Note: the PDK is modified. The flow below ran on ASAP7 with modified .lib files, in which the cells' delays, pin capacitances and power were randomly rescaled. The results are therefore not those of the original ASAP7. The other PDK files (.lef, .gds, wire RC) are unchanged.

[config.mk]
export PLATFORM = asap7
export DESIGN_NAME = mano_mem_sequencer
export DESIGN_NICKNAME = d
export VERILOG_FILES = /design/src/rtl/mano_mem_sequencer.sv
export SDC_FILE = /design/constraint.sdc
export NUM_CORES = 1
export LEC_CHECK = 0
export CORE_MARGIN = 0.5
export CORE_UTILIZATION = 35
export CORNER = TC
export DETAILED_ROUTE_END_ITERATION = 16
export DONT_BUFFER_PORTS = 1
export PLACE_DENSITY = 0.49
export SLEW_MARGIN = 15
export SYNTH_ARGS = -nofsm -noshare
export SYNTH_HDL_FRONTEND = slang
export SYNTH_SLANG_ARGS = --single-unit
export TC_NLDM_LIB_FILES = /design/modified/asap7sc7p5t_AO_RVT_TT_nldm_211120.lib /design/modified/asap7sc7p5t_INVBUF_RVT_TT_nldm_220122.lib /design/modified/asap7sc7p5t_OA_RVT_TT_nldm_211120.lib /design/modified/asap7sc7p5t_SIMPLE_RVT_TT_nldm_211120.lib /design/modified/asap7sc7p5t_SEQ_RVT_TT_nldm_220123.lib
[constraint.sdc]
# times in ps, capacitances in fF
create_clock -name clk -period 190 [get_ports clk]
set_input_delay 28.5 -clock clk [delete_from_list [all_inputs] [get_ports clk]]
set_output_delay 28.5 -clock clk [all_outputs]
set_load 1 [all_outputs]
[src/rtl/mano_mem_sequencer.sv]
// Memory access sequencer for the Mano basic computer.
// Turns level read/write strobes from control decode into a RAM access with
// WAIT_CYCLES extra enable cycles, and stalls the sequence counter until done.
// Optional build macro: MANO_MEM_SEQ_STATS_EN adds saturating rd/wr counters.
//
// state  | meaning
// IDLE   | waiting for rd_req/wr_req; latches address, data and type on request
// ACCESS | RAM enabled; counts down wait states, captures read data on last
// DONE   | ack (and rdata_valid for reads) pulse; requests ignored
module mano_mem_sequencer #(
  parameter int ADDR_W      = 12,
  parameter int DATA_W      = 16,
  parameter int WAIT_CYCLES = 1
) (
  input  logic              clk,
  input  logic              rst,
  input  logic              rd_req,
  input  logic              wr_req,
  input  logic [ADDR_W-1:0] addr_in,
  input  logic [DATA_W-1:0] wdata_in,
  input  logic [DATA_W-1:0] mem_rdata,
  output logic [ADDR_W-1:0] mem_addr,
  output logic [DATA_W-1:0] mem_wdata,
  output logic              mem_en,
  output logic              mem_we,
  output logic [DATA_W-1:0] rdata,
  output logic              rdata_valid,
  output logic              ack,
  output logic              stall,
  output logic              busy,
`ifdef MANO_MEM_SEQ_STATS_EN
  output logic [15:0]       rd_count,
  output logic [15:0]       wr_count,
`endif
  output logic              err_conflict
);

  typedef enum logic [1:0] {
    S_IDLE   = 2'd0,
    S_ACCESS = 2'd1,
    S_DONE   = 2'd2
  } state_t;

  state_t              r_state;
  state_t              w_next;
  logic [3:0]          r_cnt;
  logic                r_we_lat;
  logic                r_busy;
  logic                r_err;
  logic [ADDR_W-1:0]   r_mem_addr;
  logic [DATA_W-1:0]   r_mem_wdata;
  logic [DATA_W-1:0]   r_rdata;
  logic                w_req;

  assign w_req        = rd_req | wr_req;
  assign mem_addr     = r_mem_addr;
  assign mem_wdata    = r_mem_wdata;
  assign rdata        = r_rdata;
  assign busy         = r_busy;
  assign err_conflict = r_err;

  // Next-state decode plus the state-derived strobes (enable, ack, stall).
  always_comb begin
    w_next      = r_state;
    mem_en      = 1'b0;
    mem_we      = 1'b0;
    ack         = 1'b0;
    rdata_valid = 1'b0;
    stall       = 1'b0;
    case (r_state)
      S_IDLE: begin
        stall = w_req;
        if (w_req) w_next = S_ACCESS;
      end
      S_ACCESS: begin
        mem_en = 1'b1;
        mem_we = r_we_lat;
        stall  = 1'b1;
        if (r_cnt == 4'd0) w_next = S_DONE;
      end
      S_DONE: begin
        ack         = 1'b1;
        rdata_valid = ~r_we_lat;
        w_next      = S_IDLE;
      end
      default: w_next = S_IDLE;
    endcase
  end

  // State register, request latching, wait-state countdown and read capture.
  always_ff @(posedge clk) begin
    if (rst) begin
      r_state     <= S_IDLE;
      r_busy      <= 1'b0;
      r_cnt       <= 4'd0;
      r_we_lat    <= 1'b0;
      r_err       <= 1'b0;
      r_mem_addr  <= '0;
      r_mem_wdata <= '0;
      r_rdata     <= '0;
    end else begin
      r_state <= w_next;
      r_busy  <= (w_next != S_IDLE);
      case (r_state)
        S_IDLE: begin
          if (w_req) begin
            r_mem_addr  <= addr_in;
            r_mem_wdata <= wdata_in;
            // read wins a simultaneous request; the conflict is remembered
            r_we_lat    <= wr_req & ~rd_req;
            r_cnt       <= 4'(WAIT_CYCLES);
            if (rd_req & wr_req) r_err <= 1'b1;
          end
        end
        S_ACCESS: begin
          if (r_cnt != 4'd0) begin
            r_cnt <= r_cnt - 4'd1;
          end else if (!r_we_lat) begin
            r_rdata <= mem_rdata;
          end
        end
        default: ;
      endcase
    end
  end

`ifdef MANO_MEM_SEQ_STATS_EN
  logic [15:0] r_rd_count;
  logic [15:0] r_wr_count;

  assign rd_count = r_rd_count;
  assign wr_count = r_wr_count;

  // Saturating completion counters, bumped on the DONE cycle of each access.
  always_ff @(posedge clk) begin
    if (rst) begin
      r_rd_count <= 16'd0;
      r_wr_count <= 16'd0;
    end else if (r_state == S_DONE) begin
      if (!r_we_lat && r_rd_count != 16'hFFFF) r_rd_count <= r_rd_count + 16'd1;
      if (r_we_lat && r_wr_count != 16'hFFFF)  r_wr_count <= r_wr_count + 16'd1;
    end
  end
`endif

endmodule

[asap7_excerpts/config.mk]
# Some lines of asap7/config.mk
# The design's config.mk overrides what is set with ?=.
export DONT_USE_CELLS          = *x1p*_ASAP7* *xp*_ASAP7*
export DONT_USE_CELLS          += SDF* ICG*
export IO_PLACER_H             ?= M4
export IO_PLACER_V             ?= M5
export MIN_ROUTING_LAYER       ?= M2
export MIN_CLK_ROUTING_LAYER   ?= M4
export MAX_ROUTING_LAYER       ?= M7
[asap7_excerpts/tech.lef]
# Some lines of asap7/lef/asap7_tech_1x_201209.lef
LAYER M1
  TYPE ROUTING ;
  DIRECTION VERTICAL ;
  PITCH 0.036 ;
  WIDTH 0.018 ;
END M1
LAYER M2
  TYPE ROUTING ;
  DIRECTION HORIZONTAL ;
  WIDTH 0.018 ;
  PITCH 0.045 0.036 ;
END M2
LAYER M3
  TYPE ROUTING ;
  DIRECTION VERTICAL ;
  PITCH 0.036 ;
  WIDTH 0.018 ;
END M3
LAYER M4
  TYPE ROUTING ;
  DIRECTION HORIZONTAL ;
  PITCH 0.048 ;
  WIDTH 0.024 ;
END M4
LAYER M5
  TYPE ROUTING ;
  DIRECTION VERTICAL ;
  PITCH 0.048 ;
  WIDTH 0.024 ;
END M5
LAYER M6
  TYPE ROUTING ;
  DIRECTION HORIZONTAL ;
  PITCH 0.064 ;
  WIDTH 0.032 ;
END M6
LAYER M7
  TYPE ROUTING ;
  DIRECTION VERTICAL ;
  PITCH 0.064 ;
  WIDTH 0.032 ;
  TYPE ROUTING ;
  DIRECTION VERTICAL ;
END M7
# Some lines of asap7/lef/asap7sc7p5t_28_R_1x_220121a.lef
SITE asap7sc7p5t
  CLASS CORE ;
  SIZE 0.054 BY 0.270 ;
END asap7sc7p5t
[asap7_excerpts/setRC.tcl]
# Some lines of asap7/setRC.tcl
# Resistance in kohm and capacitance in fF, per um of wire. Final timing uses extracted values instead.
set_layer_rc -layer M2 -resistance 4.62311E-02 -capacitance 1.84542E-01
set_layer_rc -layer M3 -resistance 3.63251E-02 -capacitance 1.53955E-01
set_layer_rc -layer M4 -resistance 2.03083E-02 -capacitance 1.89434E-01
set_layer_rc -layer M5 -resistance 1.93005E-02 -capacitance 1.71593E-01
set_layer_rc -layer M6 -resistance 1.18619E-02 -capacitance 1.76146E-01
set_layer_rc -layer M7 -resistance 1.25311E-02 -capacitance 1.47030E-01
set_wire_rc -signal -resistance 3.23151E-02 -capacitance 1.73323E-01
set_wire_rc -clock -resistance 5.13971E-02 -capacitance 1.44549E-01
[asap7_excerpts/modified/cells.lib]
/* modified .lib: these are not the original PDK's values */
/* Excerpt of the modified library that the flow read. Cells: for some kinds of gate, the type with
   the most total area after synthesis of the first run. Some cells of the worst setup path after
   layout of the first run are included. Delay tables are given for some arcs of that path, cut to
   the rows and columns near its slews and loads. Where several tables fit an arc's edges, the
   slowest sets its delay; tables that set no delay on this path are left out. The other tables are
   samples, cut to their first index points. All files have the units and conditions of the first.
   Other cells, attributes and tables are omitted. */
/* /design/modified/asap7sc7p5t_AO_RVT_TT_nldm_211120.lib (modified) */
library (asap7sc7p5t_AO_RVT_TT_nldm_211120) {
  delay_model : table_lookup;
  capacitive_load_unit (1,ff);
  leakage_power_unit : "1pW";
  time_unit : "1ps";
  voltage_unit : "1V";
  input_threshold_pct_fall : 50;
  input_threshold_pct_rise : 50;
  nom_voltage : 0.7;
  output_threshold_pct_fall : 50;
  output_threshold_pct_rise : 50;
  slew_lower_threshold_pct_fall : 10;
  slew_lower_threshold_pct_rise : 10;
  slew_upper_threshold_pct_fall : 90;
  slew_upper_threshold_pct_rise : 90;
  lu_table_template (delay_template_7x7_x1) {
    variable_1 : input_net_transition;
    variable_2 : total_output_net_capacitance;
  }
  cell (AO21x1_ASAP7_75t_R) {
    area : 0.08748;
    pin (Y) {
      direction : output;
      function : "(A1 * A2) + (B)";
      timing () {
        related_pin : "B";
        timing_sense : positive_unate;
        timing_type : combinational;
        when : "(!A1 * A2)";
        cell_fall (delay_template_7x7_x1) {
          index_1 ("5, 10, 20");
          index_2 ("0.72, 1.44, 2.88");
          values ( \
            "26.2206, 30.0651, 36.7012", \
            "27.7936, 31.6385, 38.2705", \
            "31.0179, 34.8372, 41.4802" \
          );
        }
      }
    }
    pin (A1) {
      direction : input;
      capacitance : 0.383657;
    }
    pin (A2) {
      direction : input;
      capacitance : 0.393314;
    }
    pin (B) {
      direction : input;
      capacitance : 0.393809;
    }
  }
  cell (AOI21x1_ASAP7_75t_R) {
    area : 0.11664;
    leakage_power () {
      value : 109.185;
    }
    pin (Y) {
      direction : output;
      function : "(!A1 * !B) + (!A2 * !B)";
    }
    pin (A1) {
      direction : input;
      capacitance : 0.767639;
    }
    pin (A2) {
      direction : input;
      capacitance : 0.664669;
    }
    pin (B) {
      direction : input;
      capacitance : 0.782715;
    }
  }
}
/* /design/modified/asap7sc7p5t_INVBUF_RVT_TT_nldm_220122.lib (modified) */
library (asap7sc7p5t_INVBUF_RVT_TT_nldm_211120) {
  lu_table_template (delay_template_7x7_x1) {
    variable_1 : input_net_transition;
    variable_2 : total_output_net_capacitance;
  }
  power_lut_template (power_template_7x7_x1) {
    variable_1 : input_transition_time;
    variable_2 : total_output_net_capacitance;
  }
  cell (BUFx2_ASAP7_75t_R) {
    area : 0.0729;
    leakage_power () {
      value : 181.447;
    }
    pin (Y) {
      direction : output;
      function : "A";
      internal_power () {
        related_pin : "A";
        rise_power (power_template_7x7_x1) {
          index_1 ("5, 10, 20");
          index_2 ("1.44, 2.88");
          values ( \
            "0.264165, 0.276798", \
            "0.258625, 0.270209", \
            "0.247093, 0.254488" \
          );
        }
      }
    }
    pin (A) {
      direction : input;
      capacitance : 0.544965;
    }
  }
  cell (BUFx3_ASAP7_75t_R) {
    area : 0.08748;
    pin (Y) {
      direction : output;
      function : "A";
      timing () {
        related_pin : "A";
        timing_sense : positive_unate;
        timing_type : combinational;
        cell_fall (delay_template_7x7_x1) {
          index_1 ("10, 20");
          index_2 ("1.44, 2.88, 5.76");
          values ( \
            "14.483, 16.2475, 19.2156", \
            "17.3978, 19.1468, 22.0985" \
          );
        }
      }
    }
    pin (A) {
      direction : input;
      capacitance : 0.642182;
    }
  }
  cell (INVx1_ASAP7_75t_R) {
    area : 0.04374;
    leakage_power () {
      value : 59.8558;
    }
    pin (Y) {
      direction : output;
      function : "!A";
      timing () {
        related_pin : "A";
        timing_sense : negative_unate;
        timing_type : combinational;
        cell_rise (delay_template_7x7_x1) {
          index_1 ("5, 10");
          index_2 ("0.72, 1.44, 2.88");
          values ( \
            "6.97622, 9.93966, 15.7313", \
            "8.78635, 11.7321, 17.486" \
          );
        }
      }
    }
    pin (A) {
      direction : input;
      capacitance : 0.582732;
    }
  }
}
/* /design/modified/asap7sc7p5t_OA_RVT_TT_nldm_211120.lib (modified) */
library (asap7sc7p5t_OA_RVT_TT_nldm_211120) {
  lu_table_template (delay_template_7x7_x1) {
    variable_1 : input_net_transition;
    variable_2 : total_output_net_capacitance;
  }
  power_lut_template (power_template_7x7_x1) {
    variable_1 : input_transition_time;
    variable_2 : total_output_net_capacitance;
  }
  cell (OA211x2_ASAP7_75t_R) {
    area : 0.11664;
    leakage_power () {
      value : 152.108;
    }
    pin (Y) {
      direction : output;
      function : "(A1 * B * C) + (A2 * B * C)";
      timing () {
        related_pin : "B";
        timing_sense : positive_unate;
        timing_type : combinational;
        when : "(A1 * A2 * C)";
        cell_fall (delay_template_7x7_x1) {
          index_1 ("5, 10");
          index_2 ("1.44, 2.88, 5.76");
          values ( \
            "24.2121, 26.9784, 31.4138", \
            "25.4164, 28.2059, 32.6151" \
          );
        }
      }
      internal_power () {
        related_pin : "C";
        when : "(!A1 * A2 * B)";
        rise_power (power_template_7x7_x1) {
          index_1 ("5, 10, 20");
          index_2 ("1.44, 2.88");
          values ( \
            "0.346657, 0.358044", \
            "0.343026, 0.354669", \
            "0.34044, 0.35119" \
          );
        }
      }
    }
    pin (A1) {
      direction : input;
      capacitance : 0.390474;
    }
    pin (A2) {
      direction : input;
      capacitance : 0.413526;
    }
    pin (B) {
      direction : input;
      capacitance : 0.31505;
    }
    pin (C) {
      direction : input;
      capacitance : 0.323563;
    }
  }
}
/* /design/modified/asap7sc7p5t_SIMPLE_RVT_TT_nldm_211120.lib (modified) */
library (asap7sc7p5t_SIMPLE_RVT_TT_nldm_211120) {
  lu_table_template (delay_template_7x7_x1) {
    variable_1 : input_net_transition;
    variable_2 : total_output_net_capacitance;
  }
  cell (AND3x1_ASAP7_75t_R) {
    area : 0.08748;
    leakage_power () {
      value : 133.003;
    }
    pin (Y) {
      direction : output;
      function : "(A * B * C)";
      timing () {
        related_pin : "A";
        timing_sense : positive_unate;
        timing_type : combinational;
        cell_rise (delay_template_7x7_x1) {
          index_1 ("5, 10, 20");
          index_2 ("0.72, 1.44");
          values ( \
            "20.808, 24.4013", \
            "22.039, 25.6773", \
            "24.7618, 28.2955" \
          );
        }
      }
    }
    pin (A) {
      direction : input;
      capacitance : 0.401033;
    }
    pin (B) {
      direction : input;
      capacitance : 0.37605;
    }
    pin (C) {
      direction : input;
      capacitance : 0.375557;
    }
  }
  cell (NAND2x1_ASAP7_75t_R) {
    area : 0.08748;
    leakage_power () {
      value : 103.096;
    }
    pin (Y) {
      direction : output;
      function : "(!A) + (!B)";
      timing () {
        related_pin : "A";
        timing_sense : negative_unate;
        timing_type : combinational;
        cell_rise (delay_template_7x7_x1) {
          index_1 ("5, 10, 20");
          index_2 ("0.72, 1.44");
          values ( \
            "10.2733, 13.2079", \
            "11.9716, 15.0025", \
            "15.5932, 18.567" \
          );
        }
      }
    }
    pin (A) {
      direction : input;
      capacitance : 0.673324;
    }
    pin (B) {
      direction : input;
      capacitance : 0.673425;
    }
  }
  cell (NOR2x1_ASAP7_75t_R) {
    area : 0.08748;
    leakage_power () {
      value : 100.117;
    }
    pin (Y) {
      direction : output;
      function : "(!A * !B)";
      timing () {
        related_pin : "A";
        timing_sense : negative_unate;
        timing_type : combinational;
        cell_rise (delay_template_7x7_x1) {
          index_1 ("5, 10, 20");
          index_2 ("0.72, 1.44");
          values ( \
            "9.21118, 11.9957", \
            "10.7035, 13.51", \
            "13.0728, 16.1957" \
          );
        }
      }
    }
    pin (A) {
      direction : input;
      capacitance : 0.690938;
    }
    pin (B) {
      direction : input;
      capacitance : 0.701854;
    }
  }
  cell (OR2x2_ASAP7_75t_R) {
    area : 0.08748;
    leakage_power () {
      value : 150.186;
    }
    pin (Y) {
      direction : output;
      function : "(A) + (B)";
      timing () {
        related_pin : "A";
        timing_sense : positive_unate;
        timing_type : combinational;
        cell_rise (delay_template_7x7_x1) {
          index_1 ("5, 10, 20");
          index_2 ("1.44, 2.88");
          values ( \
            "24.1102, 28.5065", \
            "26.4091, 30.8262", \
            "30.7972, 35.1573" \
          );
        }
      }
    }
    pin (A) {
      direction : input;
      capacitance : 0.481381;
    }
    pin (B) {
      direction : input;
      capacitance : 0.494726;
    }
  }
}
/* /design/modified/asap7sc7p5t_SEQ_RVT_TT_nldm_220123.lib (modified) */
library (asap7sc7p5t_SEQ_RVT_TT_nldm_220123) {
  lu_table_template (delay_template_7x7) {
    variable_1 : input_net_transition;
    variable_2 : total_output_net_capacitance;
  }
  power_lut_template (passive_power_template_7x1) {
    variable_1 : input_transition_time;
  }
  cell (DFFHQNx1_ASAP7_75t_R) {
    area : 0.2916;
    leakage_power () {
      value : 172.303;
    }
    pin (QN) {
      direction : output;
      function : "IQN";
      timing () {
        related_pin : "CLK";
        timing_sense : non_unate;
        timing_type : rising_edge;
        cell_fall (delay_template_7x7) {
          index_1 ("40, 80");
          index_2 ("0.72, 1.44");
          values ( \
            "39.7915, 43.5009", \
            "45.2641, 48.9938" \
          );
        }
      }
    }
    pin (CLK) {
      direction : input;
      capacitance : 0.398778;
      internal_power () {
        when : "(!D * !QN)";
        fall_power (passive_power_template_7x1) {
          index_1 ("5, 10");
          values ( \
            "0.826325, 0.821383" \
          );
        }
      }
    }
    pin (D) {
      direction : input;
      capacitance : 0.46941;
    }
    ff (IQN,IQNN) {
      clocked_on : "CLK";
      next_state : "!D";
    }
  }
}
(results with the modified .lib)
Yosys cells after proc, flatten, opt, wreduce, memory -nomap -nowiden
Index checks and enable logic that the tools add are counted.
{"block": "op_classes", "addsub": 1, "eq_ne": 4, "muxes": 11, "n_bitwise": 6, "n_reduce_logical": 9}
{"op": "$reduce_and 3->1", "count": 3}
{"op": "$mux 4", "count": 2}
{"op": "$pmux 4 s2", "count": 1}
{"op": "$logic_not 4->1", "count": 1}
{"op": "$mux 1", "count": 4}
{"op": "$mux 2", "count": 2}
{"op": "$ne 2x2->1 const B", "count": 2}
{"op": "$pmux 2 s2", "count": 1}
{"op": "$reduce_bool 2->1", "count": 2}
{"op": "$reduce_bool 4->1", "count": 1}
{"op": "$sub 4x1->4 const B", "count": 1}
{"op": "$not 1->1", "count": 3}
{"op": "$and 1x1->1", "count": 2}
{"op": "$eq 2x1->1 const B", "count": 1}
{"op": "$eq 2x2->1 const B", "count": 1}
{"op": "$logic_not 2->1", "count": 1}
{"op": "$pmux 1 s2", "count": 1}
{"op": "$reduce_and 2->1", "count": 1}
{"op": "$or 1x1->1", "count": 1}
{"block": "totals", "reg_bits": 53, "in_bits": 48, "output_inout_bits": 51, "wordCells": 39}

Longest topological paths before layout
Gate-level depths: netlist of the first run.
{"block": "depth", "ltp_word": 4, "ltp_mapped": 6, "depth_no_buf": 4}

Worst setup path before layout of the first run
Ideal clock, no wire load.
{"block": "synth_path", "path_kind": "register to register", "startpoint": "register r_cnt[0]", "endpoint": "register r_rdata[0], in the netlist rdata[0]", "setup_ps": 6.8, "arrival_ps": 208.7, "slack_ps": -25.5, "path_stages_with_launch": 7, "path_buffers": 2, "cell_sequence": "DFFHQNx1 NAND3x2 OR5x2 BUFx6f NAND2x1 OA211x2 BUFx6f"}
{"block": "synth_via", "elab_chain_len": 3}
{"element": "start, declared", "line": "46", "source": "logic [3:0] r_cnt;"}
{"element": "start signal, assigned", "line": "111", "source": "r_cnt <= 4'(WAIT_CYCLES);"}
{"element": "start signal, assigned", "line": "117", "source": "r_cnt <= r_cnt - 4'd1;"}
{"element": "$reduce_bool 4->1", "line": "116", "source": "if (r_cnt != 4'd0) begin"}
{"element": "$not 1->1 (no source line)"}
{"element": "$reduce_and 3->1 (no source line)"}
{"element": "end signal, assigned", "line": "119", "source": "r_rdata <= mem_rdata;"}
{"element": "end, declared", "line": "52", "source": "logic [DATA_W-1:0] r_rdata;"}
Every way passes these cells.
A chain may end at the register's enable or synchronous reset.

Final worst setup path of the first run
{"block": "layout_path", "startpoint": "register r_state[0]", "endpoint": "output stall"}
{"block": "layout_via", "elab_chain_len": 2, "word_cells_on_any_way": 3}
{"element": "start, declared", "line": "44", "source": "state_t r_state;"}
{"element": "start signal, assigned", "line": "102", "source": "r_state <= w_next;"}
{"element": "$eq 2x1->1 or $logic_not 2->1 (tied branches)", "line": "70", "source": "case (r_state)"}
{"element": "$pmux 1 s2 (*)", "line": "70"}
{"element": "end, declared", "line": "29", "source": "output logic stall,"}
Every way passes the cells marked *; elsewhere a longest branch is shown, timed or not.

Cells and area after synthesis of the first run, for the excerpt's cell types
{"lib_cell": "DFFHQNx1", "count": 53, "total_area_um2": 15.455}
{"lib_cell": "OA211x2", "count": 45, "total_area_um2": 5.249}
{"lib_cell": "BUFx2", "count": 44, "total_area_um2": 3.208}
{"lib_cell": "OR2x2", "count": 28, "total_area_um2": 2.449}
{"lib_cell": "INVx1", "count": 52, "total_area_um2": 2.274}
{"lib_cell": "NAND2x1", "count": 20, "total_area_um2": 1.750}
{"lib_cell": "AND3x1", "count": 4, "total_area_um2": 0.350}
{"lib_cell": "AOI21x1", "count": 3, "total_area_um2": 0.350}
{"lib_cell": "AO21x1", "count": 3, "total_area_um2": 0.262}
{"lib_cell": "BUFx3", "count": 3, "total_area_um2": 0.262}
{"lib_cell": "NOR2x1", "count": 2, "total_area_um2": 0.175}
{"lib_cell": "types not in the excerpt (11)", "count": 32, "total_area_um2": 4.155}
{"lib_cell": "total", "count": 289, "total_area_um2": 35.940}

Cell delays on the worst setup path of the routed design of the first run
With extracted wires. A load is pins plus wire; the timer also models wire resistance, so a delay can differ from the table's value at that load.
{"block": "layout_launch", "path_kind": "register to output", "launch_clk_at_ps": 47.4}
{"lib_cell": "DFFHQNx1", "arc": "CLK->QN", "edge_in_out": "rise->fall", "input_wire_delay_ps": 0.0, "input_slew_ps": 41.5, "fanout": 2, "load_cap_fF": 1.23, "arc_delay_ps": 42.6}
{"lib_cell": "BUFx3", "arc": "A->Y", "edge_in_out": "fall->fall", "input_wire_delay_ps": 0.1, "input_slew_ps": 16.3, "fanout": 4, "load_cap_fF": 2.68, "arc_delay_ps": 17.7}
{"lib_cell": "OA211x2", "arc": "B->Y", "edge_in_out": "fall->fall", "input_wire_delay_ps": 0.3, "input_slew_ps": 8.8, "fanout": 2, "load_cap_fF": 1.20, "arc_delay_ps": 24.6}
{"lib_cell": "AO21x1", "arc": "B->Y", "edge_in_out": "fall->fall", "input_wire_delay_ps": 0.1, "input_slew_ps": 10.0, "fanout": 2, "load_cap_fF": 1.39, "arc_delay_ps": 31.3}
{"lib_cell": "BUFx3", "arc": "A->Y", "edge_in_out": "fall->fall", "input_wire_delay_ps": 0.1, "input_slew_ps": 18.0, "fanout": 2, "load_cap_fF": 1.90, "arc_delay_ps": 17.3}
{"block": "layout_path_end", "arrival_ps": 181.8, "required_time_ps": 161.5, "slack_ps": -20.3}

(results with the modified .lib)
==> flow_summary.yaml, run 1 <==
yosys:
  syn_inst: 289
  seq_area_frac_synth_pct: 43.0
  ys_ff_latch: 53
  synth.avg_cell_area_um2: 0.124
  syn_nets: 337
  synth_cell_types: 22
  netlist_area_um2: 35.9
  ys_warn_count: 1
route:
  drtIter0Drc: 52
  num_vias: 2410
  drc: 0
  drt-total-wl_um: 656
  post_drt_wl_per_cell_um: 1.55
  final_antenna_net_count: 0
  first_pass_iters: 2
  viasPerCell: 5.70
critical_path:
  crit_fanout: 4
  arrival_ps: 182
  cp.required_ps: 162
  critPathKind: "reg -> out"
  start_kind: "flip-flop"
  end_kind: "output pin"
floorplan:
  ios: 99
  die_h_um: 11.1
  dieWidth_um: 11.1
  start_util_pct: 35.8
  core_um2: 100
  num_rows: 37
  die-area_um2: 124
final_layout:
  layout.nets: 396
  finish.utilization_pct: 43.1
  diodes: 0
  syn_to_final_growth_pct: 20.2
  drive_above_1_share_pct: 63.3
  fillerInstances: 496
global_route:
  grt_pass1_wl_um: 1080
  overflow: 0
  track_usage_pct: 6.77
  grt_pass1_vias: 2462
  grt_max_degree: 29
sta:
  slew_headroom_pct: 75.2
  holdWs_ps: 2.31
  fin_crit_sh_pct: 111
  skew_ps: 7.04
  setup_viol: 17
  max_freq_mhz: 4760
  slew_viol_final: 0
  rsz0062_at_grt: "true"
  fin_crit_ps: 210
  hold_viol_final: 0
  worst_pin_slew_ps: 79.2
  final.setup.worst_slack_ps: -20.3
power:
  power.total_mw: 1.04
  peakVddDrop_mv: 5.51
  p_per_area_nw_per_um2: 24100
  power_leakage_nw: 38.7
run:
  cap_violations: 0
cts:
  cts_sinks: 53
  h-tree-depth: 2
  cts.clk_slew.worst_paths_ps: 41
  clockBufferDepth: 2
  cts_tree: "built"
  cts-root-buf: "BUFx2"
  cts_made_buffers: 5
  insertion_delay_ps: 47
placed_design:
  place_congestion: 0.519
  dpl.hpwl_um: 415
  io_buffer_count: 0
status:
  status: "finished, violations left"
  violations: "negative setup slack"
hold_path:
  hold_path_class: "in -> reg"
[metal layers]
layer  share of wire, %  routed length, µm  GRT usage, %
M3                   45                295          13.1
M5                  5.3                 35          2.20
M2                   40                262          14.9
M4                  9.5                 62          2.85
M7                    0                  0             0
M6                    0                  0             0
[layout make-up]
type / count / area [µm²] / area share [%]
multi-input combinational: 120 / 13.3 / 30.7
tap: 74 / 2.16 / 4.99
inverter: 53 / 2.35 / 5.43
clock buffer: 5 / 0.365 / 0.844
clock inverter: 3 / 0.292 / 0.675
sequential: 53 / 15.5 / 35.8
timing repair buffer: 115 / 9.30 / 21.5
[state kept, by name, summed over array words and instances (netlist names)]
name	flops
r_we_lat	1
mem_wdata	16
mem_addr	12
r_state	2
busy	1
rdata	16
err_conflict	1
r_cnt	4
[cells in the final DEF (no fill, tap or decap)]
master / Yosys / layout
INVx3: 0 / 1
OA211x2: 45 / 45
INVx6: 0 / 1
BUFx2: 44 / 97
AOI21x1: 3 / 3
INVx5: 0 / 1
BUFx12f: 0 / 2
AO21x1: 3 / 3
NAND2x1: 20 / 4
AO221x1: 1 / 1
BUFx3: 3 / 17
AND2x2: 3 / 3
OR3x1: 4 / 4
OAI21x1: 1 / 1
NAND2x2: 0 / 16
NOR2x1: 2 / 2
OR5x2: 1 / 1
NAND3x1: 1 / 1
AND4x1: 1 / 1
DFFHQNx1: 53 / 53
AND3x1: 4 / 4
INVx1: 52 / 51
BUFx6f: 16 / 4
OA21x2: 2 / 2
OR2x2: 28 / 28
INVx2: 1 / 2
NAND3x2: 1 / 1
[final timing paths]
path           startpoint            to  slack (ps)  depth (start not counted)
max            r_state[0]         stall         -20                          4
min                   rst    r_state[0]           2                          3
max reg2reg    r_state[1]     rdata[10]         -18                          7
min reg2reg  err_conflict  err_conflict          51                          2
[power breakdown]
group | switching, mW | total (mW) | internal [mW]
Clock | 0.105 | 0.158 | 0.0530
Sequential | 0.0182 | 0.576 | 0.558
Combinational | 0.0966 | 0.306 | 0.209
Total | 0.220 | 1.04 | 0.820
[cell families after synthesis]
group,after synthesis,share of synthesized area (%)
compound gates,55,17.6
buf+inv,116,22.6
flops,53,43.0
simple gates,65,16.8
[synth_stat cells (all sizes together)]
cell type  instances  share of area (%)
BUF               63                 16
DFFHQN            53                 43
INV               53                6.5
OA211             45                 15
OR2               28                6.8
NAND2             20                4.9
AND3               4               0.97
OR3                4               0.97
AND2               3               0.73
AO21               3               0.73
AOI21              3               0.97
NAND3              2                1.3
NOR2               2               0.49
OA21               2               0.57
AND4               1               0.28
AO221              1               0.41
OAI21              1               0.32
OR5                1               0.37
[repair_timing]
action                                  CTS  global route
gates cloned                              2             0
hold endpoints to repair                 50             7
pin swaps                                 2            19
gates resized for setup                  17             7
hold buffers                             85             7
setup buffers                             6             5
endpoints found under the setup margin   18            29
[per-stage QoR]
step                TNS (ps)  cell area, µm²  setup slack (ps)  instances
floorplan               -343            36.0             -23.0        289
global placement           0            33.6             0.684        312
detailed placement     -26.1            33.6             -3.06        312
CTS                     -217            42.0             -19.6        413
global route            -308            43.2             -26.9        423
finish                  -239            43.2             -20.3        423
[worst max-delay path, stage by stage (launching register included)]
cell,delay (ps)
DFFHQNx1,43
BUFx3,18
OA211x2,25
AO21x1,31
BUFx3,17
No activity file was read; power rests on OpenSTA's default activity.
==> run 2: changes to the inputs <==
--- a/config.mk
+++ b/config.mk
@@ -16,3 +16,4 @@
 export SYNTH_HDL_FRONTEND = slang
 export SYNTH_SLANG_ARGS = --single-unit
 export TC_NLDM_LIB_FILES = /design/modified/asap7sc7p5t_AO_RVT_TT_nldm_211120.lib /design/modified/asap7sc7p5t_INVBUF_RVT_TT_nldm_220122.lib /design/modified/asap7sc7p5t_OA_RVT_TT_nldm_211120.lib /design/modified/asap7sc7p5t_SIMPLE_RVT_TT_nldm_211120.lib /design/modified/asap7sc7p5t_SEQ_RVT_TT_nldm_220123.lib
+export TNS_END_PERCENT = 30
(results with the modified .lib)
==> flow_summary.yaml, run 2 (synthesis results as in run 1) <==
route:
  post_drt_wl_per_cell_um: 1.57
  drt-m2-wl_um: 245
  drt-total-wl_um: 656
  dr_wl_m4_um: 54
  drtIter0Drc: 29
  viasPerCell: 5.76
  drc: 0
  m3_length_um: 314
  final_antenna_net_count: 0
  first_pass_iters: 2
  num_vias: 2407
global_route:
  overflow: 0
  grt_pass1_vias: 2380
  grt_max_degree: 29
  grt_pass1_wl_um: 1040
  track_usage_pct: 6.47
power:
  p_per_area_nw_per_um2: 24600
  power_leakage_nw: 36.1
  peakVddDrop_mv: 6.62
sta:
  fin_crit_sh_pct: 111
  rsz0062_at_grt: "true"
  setup_viol: 17
  hold_viol_final: 0
  slew_viol_final: 0
  fin_crit_ps: 211
  final.setup.worst_slack_ps: -21.5
  skew_ps: 4.23
  slew_headroom_pct: 86.7
  max_freq_mhz: 4730
  worst_pin_slew_ps: 42.4
status:
  status: "finished, violations left"
  violations: "negative setup slack"
hold_path:
  holdPathStages: 2
  hold_end: "mem_addr[7]"
  hp-start: "addr_in[7]"
  hold_path_class: "in -> reg"
placed_design:
  dp.cells: 313
  place_congestion: 0.512
  io_buffer_count: 0
  place_area_um2: 33.6
  dpl.hpwl_um: 413
cts:
  clockBufferDepth: 2
  cts-root-buf: "BUFx2"
  cts_sinks: 53
  cts_made_buffers: 5
  h-tree-depth: 2
  insertion_delay_ps: 44
  cts_tree: "built"
  cts.clk_slew.worst_paths_ps: 34
critical_path:
  start_kind: "flip-flop"
  worst_r2r_endpoint: "rdata[2]"
  end_kind: "output pin"
  worstRegToRegCells: 5
  crit_fanout: 4
  cp.required_ps: 162
  r2r-start: "r_cnt[1]"
  critPathKind: "reg -> out"
  regToRegSetupSlack_ps: -10
  arrival_ps: 183
floorplan:
  ios: 99
  core_um2: 100
  die_h_um: 11.1
  num_rows: 37
  start_util_pct: 35.8
  die-area_um2: 124
  dieWidth_um: 11.1
final_layout:
  syn_to_final_growth_pct: 16.2
  final_common_cell: "BUFx2"
  layout_common_cells: "95 x BUFx2, 53 x DFFHQNx1, 52 x INVx1"
  diodes: 0
  final_area_um2: 41.8
  drive_above_1_share_pct: 59.0
  layout.nets: 391
  instances_no_fill: 418
  finish.utilization_pct: 41.6
run:
  cap_violations: 0
[run 2: critical path: stages (launching register included)]
cell and delay, ps:
DFFHQNx1 42, BUFx3 18, OA211x2 26, AO21x1 34, BUFx3 18
[run 2: area by class of cell]
class / count / area [µm²]
Clock inverter: 2 / 0.160
Fill cell: 482 / 58.6
Sequential cell: 53 / 15.5
Clock buffer: 6 / 0.539
Multi-Input combinational cell: 120 / 12.6
Timing Repair Buffer: 110 / 8.54
Inverter: 53 / 2.33
Tap cell: 74 / 2.16
[run 2: repair_timing]
| item | 4_1_cts | 5_1_grt |
|---|---|---|
| pin swaps | 2 | 2 |
| hold endpoints to repair | 50 | 30 |
| hold buffers | 60 | 30 |
| setup buffers | 4 | 1 |
| endpoints found under the setup margin | 18 | 18 |
| gates cloned | 2 | 0 |
| gates resized for setup | 7 | 0 |
[run 2: layer usage]
| layer | part of all wire, % | GRT usage, % | up-vias |
|---|---|---|---|
| M7 | 0 | 0 | - |
| M1 | - | - | 974 |
| M3 | 48 | 12.8 | 139 |
| M4 | 8.2 | 2.49 | 65 |
| M2 | 37 | 13.9 | 1229 |
| M6 | 0 | 0 | 0 |
| M5 | 6.4 | 2.50 | 0 |
[run 2: through the flow]
step                worst slack [ps]  hold slack (ps)  total power, mW  TNS [ps]
global route                   -31.4            0.293             1.06      -249
detailed placement            -0.778             28.3            0.820     -3.82
floorplan                      -23.0             27.0            0.873      -356
global placement                1.47             27.8            0.819         0
finish                         -21.5             3.18             1.03      -144
CTS                            -23.6           0.0760             1.02      -141
[run 2: where the power goes]
part           internal [mW]  switching [mW]
clock                 0.0739          0.0968
combinational          0.192          0.0918
sequential             0.558          0.0158
[run 2: worst max-delay path by stage]
stage,start,to,depth (start not counted)
2_1_floorplan,r_state[1],rdata[0],6
3_3_place_gp,r_we_lat,rdata[1],5
3_5_place_dp,r_we_lat,rdata[4],5
4_1_cts,r_state[0],stall,4
5_1_grt,r_state[0],stall,4
6_report,r_state[0],stall,4
==> run 3: changes to the inputs <==
--- a/config.mk
+++ b/config.mk
@@ -6,11 +6,11 @@
 export NUM_CORES = 1
 export LEC_CHECK = 0
 export CORE_MARGIN = 0.5
-export CORE_UTILIZATION = 35
+export CORE_UTILIZATION = 46
 export CORNER = TC
 export DETAILED_ROUTE_END_ITERATION = 16
 export DONT_BUFFER_PORTS = 1
-export PLACE_DENSITY = 0.49
+export PLACE_DENSITY = 0.62
 export SLEW_MARGIN = 15
 export SYNTH_ARGS = -nofsm -noshare
 export SYNTH_HDL_FRONTEND = slang
(results with the modified .lib)
==> flow_summary.yaml, run 3 (synthesis results as in run 1) <==
sta:
  slew_viol_final: 0
  rsz0062_at_grt: "true"
  worst_pin_slew_ps: 39.0
  totalNegativeSetupSlack_ps: -167
  final.setup.worst_slack_ps: -22.9
  setup_viol: 17
  max_freq_mhz: 4700
  skew_ps: 4.78
  hold_viol_final: 0
  slew_headroom_pct: 87.8
  fin_crit_ps: 213
  fin_crit_sh_pct: 112
  holdWs_ps: 5.92
critical_path:
  arrival_ps: 184
  end_kind: "output pin"
  critPathKind: "reg -> out"
  start_kind: "flip-flop"
  cp.required_ps: 162
  crit_fanout: 5
route:
  first_pass_iters: 3
  viasPerCell: 5.81
  post_drt_wl_per_cell_um: 1.57
  drtIter0Drc: 30
  final_antenna_net_count: 0
  num_vias: 2400
  drt-total-wl_um: 649
  drc: 0
cts:
  cts.clk_slew.worst_paths_ps: 35
  cts_tree: "built"
  clockBufferDepth: 2
  cts-root-buf: "BUFx2"
  cts_sinks: 53
  h-tree-depth: 2
  cts_made_buffers: 5
  insertion_delay_ps: 45
status:
  violations: "negative setup slack"
  status: "finished, violations left"
floorplan:
  die_h_um: 9.84
  ios: 99
  num_rows: 32
  dieWidth_um: 9.84
  die-area_um2: 96.8
  start_util_pct: 47.6
  core_um2: 75.6
global_route:
  track_usage_pct: 7.74
  grt_pass1_vias: 2191
  grt_max_degree: 29
  overflow: 0
  grt_pass1_wl_um: 969
final_layout:
  syn_to_final_growth_pct: 16.7
  diodes: 0
  final_common_cell: "BUFx2"
  drive_above_1_share_pct: 60.5
  fillerInstances: 372
  layout_common_cells: "99 x BUFx2, 53 x DFFHQNx1, 51 x INVx1"
  layout.nets: 396
  final_area_um2: 41.9
power:
  power_leakage_nw: 36.7
  peakVddDrop_mv: 5.10
  power.total_mw: 1.03
  p_per_area_nw_per_um2: 24600
placed_design:
  place_area_um2: 33.3
  place_congestion: 0.503
  io_buffer_count: 0
  dpl.hpwl_um: 392
run:
  cap_violations: 0
hold_path:
  hold_path_class: "in -> reg"
[run 3: changes by cell type in the layout (fill, tap and decap cells not counted), sizes merged]
cell,previous run,this run
BUF,116,121
[run 3: area by class of cell]
cell class / count / area [µm²] / area share [%]
tap: 64 / 1.87 / 4.45
clock inverter: 2 / 0.160 / 0.382
timing repair buffer: 115 / 8.86 / 21.1
sequential: 53 / 15.5 / 36.9
clock buffer: 6 / 0.539 / 1.29
inverter: 53 / 2.35 / 5.60
multi-input combinational: 120 / 12.7 / 30.3
[run 3: metrics by stage]
step,instances,utilization [%],setup slack (ps)
6_report,413,55.5,-22.9
5_1_grt,413,55.5,-32.4
4_1_cts,366,50.7,-22.7
3_5_place_dp,304,44.1,0.555
3_3_place_gp,304,44.1,2.22
2_1_floorplan,289,-,-23.0
[run 3: routing by layer]
metal,global-route usage [%],wire length [µm]
M2,16.7,241
M3,14.4,304
M4,3.42,62
M5,3.68,41
M6,0,0
M7,0,0
[run 3: path summary, 6_finish.rpt]
kind                startpoint            to  slack (ps)  cells past startpoint
setup / recovery    r_state[0]         stall         -23                      4
setup reg to reg      r_cnt[2]      rdata[4]         -13                      5
hold reg to reg   err_conflict  err_conflict          52                      2
hold / removal          rd_req      r_we_lat           6                      2
[run 3: power by group]
group / internal [mW] / switching (mW)
registers: 0.558 / 0.0167
logic: 0.194 / 0.0924
clock network: 0.0739 / 0.0952
total: 0.826 / 0.204
[run 3: repair_timing]
item | in CTS | in global routing
endpoints found under the hold margin | 50 | 45
setup buffers | 3 | 2
setup endpoints to repair | 17 | 18
resized for setup | 6 | 4
pin swaps | 1 | 2
hold buffers | 49 | 45
gates cloned | 2 | 0
[run 3: critical path: stages, from the launching register on]
cell and delay [ps]:
DFFHQNx1 41, BUFx3 18, OA211x2 27, AO21x1 35, BUFx3 19
